==> src/rtl/oam_dma_writer_if.sv <==
// CPU-bus, DMA and primary-OAM signal bundle for oam_dma_writer.
// The slave modport is the writer itself; the master modport is the CPU/bus/OAM side.
interface oam_dma_writer_if;
  logic        cpu_ce;
  logic [15:0] cpu_addr;
  logic [7:0]  cpu_wdata;
  logic        cpu_we;
  logic        cpu_re;
  logic [7:0]  cpu_rdata;
  logic        cpu_halt;
  logic [15:0] dma_addr;
  logic        dma_rd;
  logic [7:0]  dma_rdata;
  logic [7:0]  oam_addr;
  logic [7:0]  oam_wdata;
  logic        oam_we;
  logic [7:0]  oam_rdata;

  modport slave (
    input  cpu_ce, cpu_addr, cpu_wdata, cpu_we, cpu_re, dma_rdata, oam_rdata,
    output cpu_rdata, cpu_halt, dma_addr, dma_rd, oam_addr, oam_wdata, oam_we
  );

  modport master (
    output cpu_ce, cpu_addr, cpu_wdata, cpu_we, cpu_re, dma_rdata, oam_rdata,
    input  cpu_rdata, cpu_halt, dma_addr, dma_rd, oam_addr, oam_wdata, oam_we
  );
endinterface

==> src/rtl/oam_dma_writer.sv <==
// CPU OAMADDR/OAMDATA port and $4014 sprite DMA (513 CPU cycles; 514 on an odd start when
// OAM_DMA_ODD_ALIGN_EN is defined). All state advances on cpu_ce; the CPU is stalled via cpu_halt.
module oam_dma_writer #(
  parameter logic [15:0] DMA_REG     = 16'h4014,
  parameter logic [2:0]  OAMADDR_IDX = 3'd3,
  parameter logic [2:0]  OAMDATA_IDX = 3'd4
) (
  input  logic            clk,
  input  logic            reset,
  oam_dma_writer_if.slave bus
);

  typedef enum logic [2:0] {IDLE, HALT, ALIGN, READ, WRITE} state_t;

  state_t      state_q;
  logic [7:0]  oamaddr_q, oamaddr_d;
  logic [7:0]  cnt_q;
  logic [7:0]  page_q;
  logic [7:0]  byte_q;
  logic        parity_q;
  logic        cpu_halt_q;
  logic        dma_rd_q;
  logic [15:0] dma_addr_q;
  logic        oam_we_q;
  logic [7:0]  oam_addr_q;
  logic [7:0]  oam_wdata_q;
  logic [7:0]  cpu_rdata_q;

  logic ppu_sel, cpu_idle;
  logic wr_oamaddr, wr_oamdata, rd_oamdata, wr_dma;

  // Register accesses are only honoured while the DMA engine is idle.
  assign cpu_idle   = bus.cpu_ce && (state_q == IDLE);
  assign ppu_sel    = (bus.cpu_addr[15:13] == 3'b001);
  assign wr_oamaddr = cpu_idle && bus.cpu_we && ppu_sel && (bus.cpu_addr[2:0] == OAMADDR_IDX);
  assign wr_oamdata = cpu_idle && bus.cpu_we && ppu_sel && (bus.cpu_addr[2:0] == OAMDATA_IDX);
  assign rd_oamdata = cpu_idle && bus.cpu_re && ppu_sel && (bus.cpu_addr[2:0] == OAMDATA_IDX);
  assign wr_dma     = cpu_idle && bus.cpu_we && (bus.cpu_addr == DMA_REG);

  always_comb begin
    oamaddr_d = oamaddr_q;
    if (wr_oamaddr) begin
      oamaddr_d = bus.cpu_wdata;
    end else if (wr_oamdata || (bus.cpu_ce && state_q == WRITE)) begin
      oamaddr_d = oamaddr_q + 8'd1;
    end
  end

  always_ff @(posedge clk or posedge reset) begin
    if (reset) begin
      state_q     <= IDLE;
      oamaddr_q   <= 8'h00;
      cnt_q       <= 8'h00;
      page_q      <= 8'h00;
      byte_q      <= 8'h00;
      parity_q    <= 1'b0;
      cpu_halt_q  <= 1'b0;
      dma_rd_q    <= 1'b0;
      dma_addr_q  <= 16'h0000;
      oam_we_q    <= 1'b0;
      oam_addr_q  <= 8'h00;
      oam_wdata_q <= 8'h00;
      cpu_rdata_q <= 8'h00;
    end else begin
      oam_we_q  <= 1'b0;
      oamaddr_q <= oamaddr_d;
      // Between writes the OAM port follows the register so reads see the new address at once.
      oam_addr_q <= oamaddr_d;
      if (bus.cpu_ce) begin
        parity_q <= ~parity_q;
        case (state_q)
          IDLE: begin
            if (wr_dma) begin
              page_q     <= bus.cpu_wdata;
              cnt_q      <= 8'h00;
              cpu_halt_q <= 1'b1;
              state_q    <= HALT;
            end else if (wr_oamdata) begin
              oam_we_q    <= 1'b1;
              oam_addr_q  <= oamaddr_q;
              oam_wdata_q <= bus.cpu_wdata;
            end else if (rd_oamdata) begin
              cpu_rdata_q <= bus.oam_rdata;
            end
          end
          HALT: begin
`ifdef OAM_DMA_ODD_ALIGN_EN
            // Parity after this cycle is ~parity_q; an odd result needs one more dummy cycle.
            if (!parity_q) begin
              state_q <= ALIGN;
            end else begin
              dma_rd_q   <= 1'b1;
              dma_addr_q <= {page_q, cnt_q};
              state_q    <= READ;
            end
`else
            dma_rd_q   <= 1'b1;
            dma_addr_q <= {page_q, cnt_q};
            state_q    <= READ;
`endif
          end
          ALIGN: begin
            dma_rd_q   <= 1'b1;
            dma_addr_q <= {page_q, cnt_q};
            state_q    <= READ;
          end
          READ: begin
            byte_q   <= bus.dma_rdata;
            dma_rd_q <= 1'b0;
            state_q  <= WRITE;
          end
          WRITE: begin
            oam_we_q    <= 1'b1;
            oam_addr_q  <= oamaddr_q;
            oam_wdata_q <= byte_q;
            cnt_q       <= cnt_q + 8'd1;
            if (cnt_q == 8'hFF) begin
              cpu_halt_q <= 1'b0;
              state_q    <= IDLE;
            end else begin
              dma_rd_q   <= 1'b1;
              dma_addr_q <= {page_q, cnt_q + 8'd1};
              state_q    <= READ;
            end
          end
          default: state_q <= IDLE;
        endcase
      end
    end
  end

  assign bus.cpu_rdata = cpu_rdata_q;
  assign bus.cpu_halt  = cpu_halt_q;
  assign bus.dma_addr  = dma_addr_q;
  assign bus.dma_rd    = dma_rd_q;
  assign bus.oam_addr  = oam_addr_q;
  assign bus.oam_wdata = oam_wdata_q;
  assign bus.oam_we    = oam_we_q;

endmodule

==> src/flat_wrapper.sv <==
// flat-port wrapper written by rule: the top's interface ports become plain ports
module oam_dma_writer_flat 
#(
  parameter logic [15:0] DMA_REG     = 16'h4014,
  parameter logic [2:0]  OAMADDR_IDX = 3'd3,
  parameter logic [2:0]  OAMDATA_IDX = 3'd4
)
  (clk, reset, bus_cpu_ce, bus_cpu_addr, bus_cpu_wdata, bus_cpu_we, bus_cpu_re, bus_dma_rdata, bus_oam_rdata, bus_cpu_rdata, bus_cpu_halt, bus_dma_addr, bus_dma_rd, bus_oam_addr, bus_oam_wdata, bus_oam_we);
  oam_dma_writer_if bus_i ();
  input  logic clk;
  input  logic reset;
  input wire logic [$bits(bus_i.cpu_ce)-1:0] bus_cpu_ce;
  input wire logic [$bits(bus_i.cpu_addr)-1:0] bus_cpu_addr;
  input wire logic [$bits(bus_i.cpu_wdata)-1:0] bus_cpu_wdata;
  input wire logic [$bits(bus_i.cpu_we)-1:0] bus_cpu_we;
  input wire logic [$bits(bus_i.cpu_re)-1:0] bus_cpu_re;
  input wire logic [$bits(bus_i.dma_rdata)-1:0] bus_dma_rdata;
  input wire logic [$bits(bus_i.oam_rdata)-1:0] bus_oam_rdata;
  output wire logic [$bits(bus_i.cpu_rdata)-1:0] bus_cpu_rdata;
  output wire logic [$bits(bus_i.cpu_halt)-1:0] bus_cpu_halt;
  output wire logic [$bits(bus_i.dma_addr)-1:0] bus_dma_addr;
  output wire logic [$bits(bus_i.dma_rd)-1:0] bus_dma_rd;
  output wire logic [$bits(bus_i.oam_addr)-1:0] bus_oam_addr;
  output wire logic [$bits(bus_i.oam_wdata)-1:0] bus_oam_wdata;
  output wire logic [$bits(bus_i.oam_we)-1:0] bus_oam_we;
  assign bus_i.cpu_ce = bus_cpu_ce;
  assign bus_i.cpu_addr = bus_cpu_addr;
  assign bus_i.cpu_wdata = bus_cpu_wdata;
  assign bus_i.cpu_we = bus_cpu_we;
  assign bus_i.cpu_re = bus_cpu_re;
  assign bus_i.dma_rdata = bus_dma_rdata;
  assign bus_i.oam_rdata = bus_oam_rdata;
  assign bus_cpu_rdata = bus_i.cpu_rdata;
  assign bus_cpu_halt = bus_i.cpu_halt;
  assign bus_dma_addr = bus_i.dma_addr;
  assign bus_dma_rd = bus_i.dma_rd;
  assign bus_oam_addr = bus_i.oam_addr;
  assign bus_oam_wdata = bus_i.oam_wdata;
  assign bus_oam_we = bus_i.oam_we;
  oam_dma_writer #(.DMA_REG(DMA_REG), .OAMADDR_IDX(OAMADDR_IDX), .OAMDATA_IDX(OAMDATA_IDX)) u_core (.clk(clk), .reset(reset), .bus(bus_i));
endmodule
==> config.mk <==
export PLATFORM = asap7
export DESIGN_NAME = oam_dma_writer_flat
export DESIGN_NICKNAME = d
export VERILOG_FILES = /design/src/rtl/oam_dma_writer_if.sv /design/src/rtl/oam_dma_writer.sv /design/src/flat_wrapper.sv
export SDC_FILE = /design/constraint.sdc
export NUM_CORES = 1
export LEC_CHECK = 0
export BUFFER_PORTS_ARGS = -buffer_cell BUFx2_ASAP7_75t_R
export CAP_MARGIN = 20
export CORE_AREA = 1 1 11.4 11.6
export CORNER = WC
export CTS_BUF_LIST = BUFx16f_ASAP7_75t_R
export CTS_CLUSTER_DIAMETER = 8
export DETAILED_ROUTE_END_ITERATION = 10
export DIE_AREA = 0 0 12.4 12.6
export GPL_ROUTABILITY_DRIVEN = 0
export GPL_TIMING_DRIVEN = 1
export PLACE_DENSITY = 0.85
export SYNTH_ARGS = -nofsm -noshare
export SYNTH_HDL_FRONTEND = slang
export SYNTH_SLANG_ARGS = --single-unit
==> constraint.sdc <==
# times in ps, capacitances in fF
create_clock -name clk -period 750 [get_ports clk]
set_input_delay 112.5 -clock clk [delete_from_list [all_inputs] [get_ports clk]]
set_output_delay 112.5 -clock clk [all_outputs]
set_load 2 [all_outputs]
==> impl_metrics.py, run 1 <==
metrics = {
    "finish": {
        "fillerInstances": 543,
        "fin_nets": 602,
        "final_common_cell": "BUFx2",
        "n_antenna_cell": 0,
        "final_cell_mix": "91 x BUFx2, 78 x DFFASRHQNx1, 78 x TIEHIx1",
        "area_growth_pct": 23.99,
        "drive_above_1_share": 0.3292,
    },
    "synth": {
        "postSynthCellCount": 398,
        "synth-simple-area-share": 0.1665,
        "ys_ff_latch": 78,
        "syn_avg_cell_area_sq_um": 0.1448,
        "yosysUniqueCellTypes": 28,
        "yosys.area_share.adder": 0,
        "netlist_area_sq_um": 57.62,
        "ys.warnings.count": 1,
        "synth_comb_area_leader": "compound AO/OA/AOI/OAI gates",
        "synth-compound-area-share": 0.2113,
        "synth_xor_xnor_area_share": 0.02227,
        "synth-seq-area-share": 0.5132,
    },
    "hold_path": {
        "hold_path.class": "in -> reg",
        "hold_path_startpoint": "bus_dma_rdata[2]",
    },
    "clock_network": {
        "clk-insertion-delay-late_ps": 65,
        "root_buffer": "BUFx16f",
        "postCtsSetupBuffers": 0,
        "cts_buffers": 9,
        "clk_pin_slew_ps": 18,
        "cts-resized-gates": 0,
        "cts_tree": "done",
        "cts_hold_buf": 0,
        "ctsLongestPathBuffers": 2,
        "h-tree-depth": 3,
        "cts_sinks": 78,
    },
    "power_and_ir_drop": {
        "power_density_nw_per_um2": 5378,
        "vdd_drop_max_uv": 3507,
        "p_leak_uw": 0.7455,
    },
    "timing": {
        "fin_worst_skew_ps": 4.790,
        "worst_slack_ps": 138.8,
        "worst_pin_slew_ps": 256.4,
        "finalMaxSlewViolations": 0,
        "finalCritPeriodShare": 0.8150,
        "fmax_mhz": 1636,
        "fin_tns_setup_ps": 0,
        "hold_viol_final": 0,
        "fin_crit_ps": 611.2,
        "rsz0062_at_grt": "false",
        "maxSlewHeadroom": 0.1989,
        "finalSetupViolCount": 0,
    },
    "die": {
        "dieWidth_um": 12.40,
        "io_pins": 88,
        "die-area_sq_um": 156.2,
        "die_y_um": 12.60,
        "rows": 38,
        "coreArea_sq_um": 106.4,
        "start_util": 0.5417,
    },
    "run": {
        "cap_violations": 0,
    },
    "worst_setup_path": {
        "path_class": "reg -> reg",
        "crit_slowest_cell": "OR4x1",
        "worst-path-max-fanout": 18,
        "crit_required_ps": 802,
        "crit_path_start_kind": "flip-flop",
        "path_cells": "INVx1, OR3x1, OR5x1, OR4x1, AO21x1, AO221x1",
        "crit_buf_inv": 1,
        "crit_family": "simple AND/OR/NAND/NOR gates",
        "regToRegStartpoint": "u_core.state_q[1]",
        "max_stage_delay_ps": 142,
        "crit_arrival_ps": 664,
        "cp-end-kind": "flip-flop",
        "startpoint": "u_core.state_q[1]",
    },
    "place": {
        "hpwl_um": 839.2,
        "io_buffers": 87,
        "place_ws_ps": 127.8,
    },
    "drt": {
        "routedWlPerCell_um": 1.737,
        "routed_wirelength_mm": 1.108,
        "drtIter0Drc": 105,
        "drt-vias-per-instance": 6.494,
        "postRouteAntennaNets": 0,
        "drt_pass1_iterations": 4,
        "vias": 4143,
        "drcViolationCount": 0,
    },
    "global_route": {
        "grt_pass1_wl_mm": 1.804,
        "grt_max_degree": 55,
        "grt_overflow_total": 0,
        "grt_pass1_vias": 3847,
        "gr-usage-all-layers": 0.08803,
    },
    "status": {
        "status": "complete, no violations",
    },
}
## path summary, 6_finish.rpt
| path | endpoint | depth (start not counted) | slack (ps) |
|---|---|---|---|
| max reg2reg | u_core.cnt_q[2] | 6 | 139 |
| min | u_core.byte_q[2] | 2 | 83 |
| max in group asynchronous | u_core.bus.dma_addr[14] | 3 | 455 |
| min reg2reg | u_core.bus.dma_addr[7] | 1 | 84 |
| min in group asynchronous | u_core.bus.dma_rd | 2 | 107 |
| max | u_core.cnt_q[2] | 6 | 139 |
## routing by layer
metal / track usage / part of all wire / up-vias / wire length [um]
M7: 0 / 0 / - / 0
M6: 0 / 0 / 0 / 0
M5: 0.03646 / 0.053 / 2 / 59
M4: 0.02850 / 0.11 / 73 / 124
M3: 0.1746 / 0.50 / 285 / 549
M2: 0.1949 / 0.34 / 2222 / 374
M1: - / - / 1561 / -
## final cells by class
class,count,area [sq um],area share
well taps,76,2.216,0.03102
tie cells,78,3.412,0.04776
clock buffers,9,2.887,0.04041
multi-input cells,230,23.05,0.3227
inverters,69,3.062,0.04286
clock inverters,7,0.6124,0.008571
repair buffers,91,6.634,0.09286
flip-flops and latches,78,29.57,0.4139
## cells by family (layout without fill, tap and decap cells)
group,Yosys count,after routing
XOR/XNOR,8,8
flip-flops,78,78
AO/OA/AOI/OAI,118,118
other,1,78
AND/OR/NAND/NOR,104,104
buffers and inverters,89,176
## cell usage after synthesis, drive strengths merged
cell / n / area, sq um
AND2: 7 / 0.6124
AND3: 19 / 1.662
AND4: 2 / 0.2041
AND5: 3 / 0.5249
AO21: 41 / 3.601
AO221: 8 / 1.166
AOI21: 3 / 0.3499
BUF: 20 / 1.925
DFFASRHQN: 78 / 29.57
INV: 69 / 3.033
NAND2: 43 / 3.762
NOR2: 8 / 0.6998
OA21: 44 / 4.491
OA211: 14 / 1.633
OAI21: 8 / 0.9331
OR2: 2 / 0.1750
OR3: 8 / 0.6998
OR4: 10 / 1.021
OR5: 2 / 0.2333
TIEHI: 1 / 0.04374
XNOR2: 5 / 0.8019
XOR2: 3 / 0.4811
## stage by stage
step,power [uW],instance area (sq um),util,hold slack (ps),cells
2_1_floorplan,253.2,60.99,-,80.67,475
3_3_place_gp,271.3,67.94,0.6387,84.25,622
3_5_place_dp,273.8,67.94,0.6387,85.99,622
4_1_cts,384.3,71.44,0.6716,81.51,638
5_1_grt,396.0,71.44,0.6716,81.17,638
6_report,384.2,71.44,0.6716,82.78,638
## state kept, by name (all words and copies together), names as in the netlist
register,count
u_core.page_q,8
u_core.byte_q,8
u_core.bus.oam_we,1
u_core.oamaddr_q,8
u_core.bus.dma_addr,16
u_core.bus.dma_rd,1
u_core.state_q,3
u_core.bus.oam_addr,8
u_core.bus.cpu_rdata,8
u_core.bus.cpu_halt,1
u_core.cnt_q,8
u_core.bus.oam_wdata,8
## power by group
part | switching [uW] | internal [uW]
combinational | 65.9 | 64.2
clock | 42.6 | 68.2
sequential | 22.3 | 120
## worst register-to-register path: cells and delay by family (launching register included)
kind	cells	stage delay, ps
simple gates	3	290
compound gates	2	136
flops	1	128
buf+inv	1	45
Note: power is estimated with default switching activity, not from simulation.
==> run 2, diff against run 1 <==
Clock period 750 ps to 570 ps, I/O delays scaled along.
==> impl_metrics.py, run 2 (synthesis results as in run 1) <==
metrics = {
    "worst_setup_path": {
        "crit_slowest_cell": "DFFASRHQNx1",
        "rr_endpoint": "u_core.bus.dma_addr[3]",
        "path_cells": "OR4x1, OR4x1, OA21x2, OA21x2, OA211x2, AO21x1",
        "endpoint": "u_core.bus.dma_addr[3]",
        "crit_path_start_kind": "flip-flop",
        "crit_arrival_ps": 585,
        "path_class": "reg -> reg",
        "worst-path-max-fanout": 24,
        "crit_family": "compound AO/OA/AOI/OAI gates",
        "crit_buf_inv": 0,
        "reg2reg_depth": 6,
        "path_depth": 6,
        "crit_required_ps": 627,
        "max_stage_delay_ps": 106,
        "startpoint": "u_core.cnt_q[3]",
        "ff2ff_setup_slack_ps": 42,
        "regToRegStartpoint": "u_core.cnt_q[3]",
        "cp-end-kind": "flip-flop",
    },
    "finish": {
        "final_cell_mix": "99 x BUFx2, 78 x DFFASRHQNx1, 78 x TIEHIx1",
        "final_common_cell": "BUFx2",
        "fillerInstances": 532,
        "area_growth_pct": 25.68,
        "fin_nets": 612,
        "n_antenna_cell": 0,
        "post-route-util": 0.6808,
        "drive_above_1_share": 0.3427,
        "largest_reg_flops": 16,
    },
    "drt": {
        "routedWlPerCell_um": 1.773,
        "vias": 4204,
        "postRouteAntennaNets": 0,
        "drtIter0Drc": 121,
        "routed_wirelength_mm": 1.149,
        "drcViolationCount": 0,
        "drt-vias-per-instance": 6.488,
        "drt_pass1_iterations": 3,
    },
    "timing": {
        "fin_tns_setup_ps": 0,
        "hold_slack_ps": 56.23,
        "fin_crit_ps": 528.1,
        "finalMaxSlewViolations": 0,
        "rsz0062_at_grt": "false",
        "maxSlewHeadroom": 0.1995,
        "finalCritPeriodShare": 0.9265,
        "worst_slack_ps": 41.87,
        "hold_viol_final": 0,
        "finalSetupViolCount": 0,
        "worst_pin_slew_ps": 256.1,
        "fmax_mhz": 1893,
        "fin_worst_skew_ps": 4.972,
    },
    "status": {
        "status": "complete, no violations",
    },
    "clock_network": {
        "cts-resized-gates": 0,
        "cts_tree": "done",
        "cts_sinks": 78,
        "cts_hold_buf": 0,
        "clk_pin_slew_ps": 17,
        "cts_buffers": 9,
        "clk-insertion-delay-late_ps": 65,
        "h-tree-depth": 3,
        "postCtsSetupBuffers": 0,
        "ctsLongestPathBuffers": 2,
        "root_buffer": "BUFx16f",
    },
    "die": {
        "coreArea_sq_um": 106.4,
        "rows": 38,
        "dieWidth_um": 12.40,
        "die-area_sq_um": 156.2,
        "io_pins": 88,
        "start_util": 0.5417,
        "die_y_um": 12.60,
    },
    "run": {
        "cap_violations": 0,
    },
    "global_route": {
        "grt_overflow_total": 0,
        "grt_max_degree": 42,
        "gr-usage-all-layers": 0.09178,
        "grt_pass1_vias": 3996,
        "grt_pass1_wl_mm": 1.867,
    },
    "power_and_ir_drop": {
        "power_density_nw_per_um2": 7035,
        "p_leak_uw": 0.7599,
        "vdd_drop_max_uv": 5131,
        "total_power_uw": 509.4,
    },
    "hold_path": {
        "hold_path.class": "in -> reg",
    },
    "place": {
        "hpwl_um": 869.2,
        "place_ws_ps": 45.55,
        "io_buffers": 87,
    },
}
-- run 2: per-layer routing --
metal / wire length, um / vias to the layer above / track usage
M1: - / 1581 / -
M2: 368 / 2231 / 0.1985
M3: 583 / 322 / 0.1865
M4: 131 / 68 / 0.02435
M5: 65 / 2 / 0.04241
M6: 0 / 0 / 0
M7: 0 / - / 0
-- run 2: how the worst min path moves through the flow --
stage	startpoint	end	slack, ps	depth (start not counted)
finish	bus_dma_rdata[2]	u_core.byte_q[2]	56	2
global route	bus_oam_rdata[5]	u_core.bus.cpu_rdata[5]	53	2
CTS	bus_dma_rdata[0]	u_core.byte_q[0]	55	2
detailed placement	u_core.bus.dma_addr[7]	u_core.bus.dma_addr[7]	87	1
global placement	u_core.bus.dma_addr[7]	u_core.bus.dma_addr[7]	84	1
floorplan	u_core.bus.dma_addr[7]	u_core.bus.dma_addr[7]	81	1
-- run 2: worst reg2reg max path: cells and delay by family (launching register included) --
family	cells	stage delay (ps)
and+or+nand+nor	2	156
AOI/OAI and AO/OA	4	259
DFF	1	106
-- run 2: layout make-up --
type,count,area [sq um],area share
flip-flops and latches,78,29.57,0.4083
multi-input cells,230,23.05,0.3183
repair buffers,101,7.421,0.1025
tie cells,78,3.412,0.04711
inverters,69,3.062,0.04228
clock buffers,9,2.887,0.03986
well taps,76,2.216,0.03060
clock inverters,7,0.8019,0.01107
-- run 2: stage by stage --
stage / std cells / cell area [sq um]
finish: 648 / 72.42
floorplan: 475 / 60.99
detailed placement: 632 / 68.73
CTS: 648 / 72.42
global route: 648 / 72.42
global placement: 632 / 68.73
-- run 2: where the power goes --
part / switching, uW / internal [uW]
Combinational: 95.8 / 87.5
Sequential: 21.9 / 158
Clock: 55.8 / 89.4
==> run 3, diff against run 2 <==
Clock period 570 ps to 562 ps, I/O delays scaled along.
==> impl_metrics.py, run 3 (synthesis results as in run 1) <==
metrics = {
    "status": {
        "status": "complete, no violations",
    },
    "finish": {
        "fillerInstances": 576,
        "drive_above_1_share": 0.3449,
        "area_growth_pct": 25.48,
        "seq_area_sq_um": 29.57,
        "n_antenna_cell": 0,
        "final_cell_mix": "101 x BUFx2, 78 x DFFASRHQNx1, 78 x TIEHIx1",
        "largest_reg_flops": 16,
        "multi_input_area_sq_um": 23.05,
        "final_common_cell": "BUFx2",
        "fin_nets": 614,
    },
    "drt": {
        "m3WireLength_um": 566,
        "drt-vias-per-instance": 6.531,
        "routedWlPerCell_um": 1.746,
        "postRouteAntennaNets": 0,
        "vias": 4245,
        "drt_pass1_iterations": 3,
        "drcViolationCount": 0,
        "routed_wirelength_mm": 1.135,
        "wl_m4_um": 124,
        "top_layer": "M5",
        "drtIter0Drc": 110,
        "wl_m2_um": 382,
    },
    "place": {
        "place_ws_ps": 40.62,
        "hpwl_um": 849.7,
        "io_buffers": 87,
    },
    "worst_setup_path": {
        "cp-end-kind": "flip-flop",
        "path_class": "reg -> reg",
        "crit_arrival_ps": 583,
        "crit_path_start_kind": "flip-flop",
        "crit_required_ps": 620,
        "worst-path-max-fanout": 23,
    },
    "hold_path": {
        "hold_path.class": "in -> reg",
    },
    "power_and_ir_drop": {
        "p_leak_uw": 0.7607,
        "vdd_drop_max_uv": 3662,
        "pwr-share-comb": 0.371,
        "clkPwrFrac": 0.278,
        "power_density_nw_per_um2": 7159,
        "switching_power_uw": 175.1,
        "seqPwrFrac": 0.351,
        "internal-power_uw": 341.7,
        "switching_share": 0.3384,
    },
    "clock_network": {
        "h-tree-depth": 3,
        "clk_pin_slew_ps": 16,
        "clk-insertion-delay-late_ps": 65,
        "postCtsSetupBuffers": 0,
        "cts_buffers": 9,
        "ctsLongestPathBuffers": 2,
        "cts_tree": "done",
        "root_buffer": "BUFx16f",
        "cts_hold_buf": 0,
        "cts_sinks": 78,
        "cts-resized-gates": 0,
    },
    "timing": {
        "finalMaxSlewViolations": 0,
        "worst_pin_slew_ps": 256.2,
        "rsz0062_at_grt": "false",
        "maxSlewHeadroom": 0.1993,
        "fin_tns_setup_ps": 0,
        "fin_worst_skew_ps": 4.423,
        "hold_viol_final": 0,
        "fin_crit_ps": 524.2,
        "worst_slack_ps": 37.83,
        "fmax_mhz": 1908,
        "finalSetupViolCount": 0,
        "finalCritPeriodShare": 0.9327,
    },
    "global_route": {
        "grt_pass1_vias": 3951,
        "gr-usage-all-layers": 0.09039,
        "grt_max_degree": 55,
        "grt_pass1_wl_mm": 1.854,
        "grt_overflow_total": 0,
    },
    "die": {
        "io_pins": 88,
        "die_y_um": 12.60,
        "coreArea_sq_um": 106.4,
        "die-area_sq_um": 156.2,
        "rows": 38,
        "start_util": 0.5417,
        "dieWidth_um": 12.40,
    },
    "run": {
        "cap_violations": 0,
    },
}
-- run 3: area by class of cell --
type / instances / share of cell area
multi-input combinational: 230 / 0.3188
timing repair buffer: 103 / 0.1051
clock buffer: 9 / 0.03993
inverter: 69 / 0.04235
tap: 76 / 0.03065
tie: 78 / 0.04719
clock inverter: 7 / 0.007058
sequential: 78 / 0.4090
-- run 3: routing by layer --
layer / vias to the layer above / GRT usage
M4: 71 / 0.02979
M5: 0 / 0.03957
M6: 0 / 0
M3: 300 / 0.1773
M1: 1585 / -
M2: 2289 / 0.2001
M7: - / 0
-- run 3: per-stage QoR --
step	instance area, sq um	utilization	hold slack, ps	total power [uW]	instances
global placement	68.91	0.6478	83.86	369.6	634
CTS	72.30	0.6797	52.33	518.1	650
finish	72.30	0.6797	54.33	517.6	650
global route	72.30	0.6797	53.19	533.9	650
floorplan	60.99	-	80.67	337.7	475
detailed placement	68.91	0.6478	84.82	373.2	634
-- run 3: final timing paths --
check / start / end / slack (ps) / depth (start not counted)
min in group asynchronous: reset / u_core.bus.dma_rd / 84 / 2
min reg2reg: u_core.bus.dma_addr[7] / u_core.bus.dma_addr[7] / 85 / 1
min: bus_oam_rdata[5] / u_core.bus.cpu_rdata[5] / 54 / 2
max in group asynchronous: reset / u_core.bus.oam_addr[3] / 332 / 3
max: u_core.cnt_q[3] / u_core.bus.dma_addr[3] / 38 / 6
max reg2reg: u_core.cnt_q[3] / u_core.bus.dma_addr[3] / 38 / 6
-- run 3: power by group through the flow --
stage	sequential (uW)	combinational (uW)	clock, uW
2_1_floorplan	182	156	0
3_5_place_dp	183	190	0
4_1_cts	182	191	145
6_report	182	192	144
3_3_place_gp	183	187	0
5_1_grt	183	201	149
-- run 3: critical path: stages, from the launching register on --
cell	delay, ps
DFFASRHQNx1	107
OR4x1	69
OR4x1	83
OA21x2	55
OA21x2	82
OA211x2	84
AO21x1	34
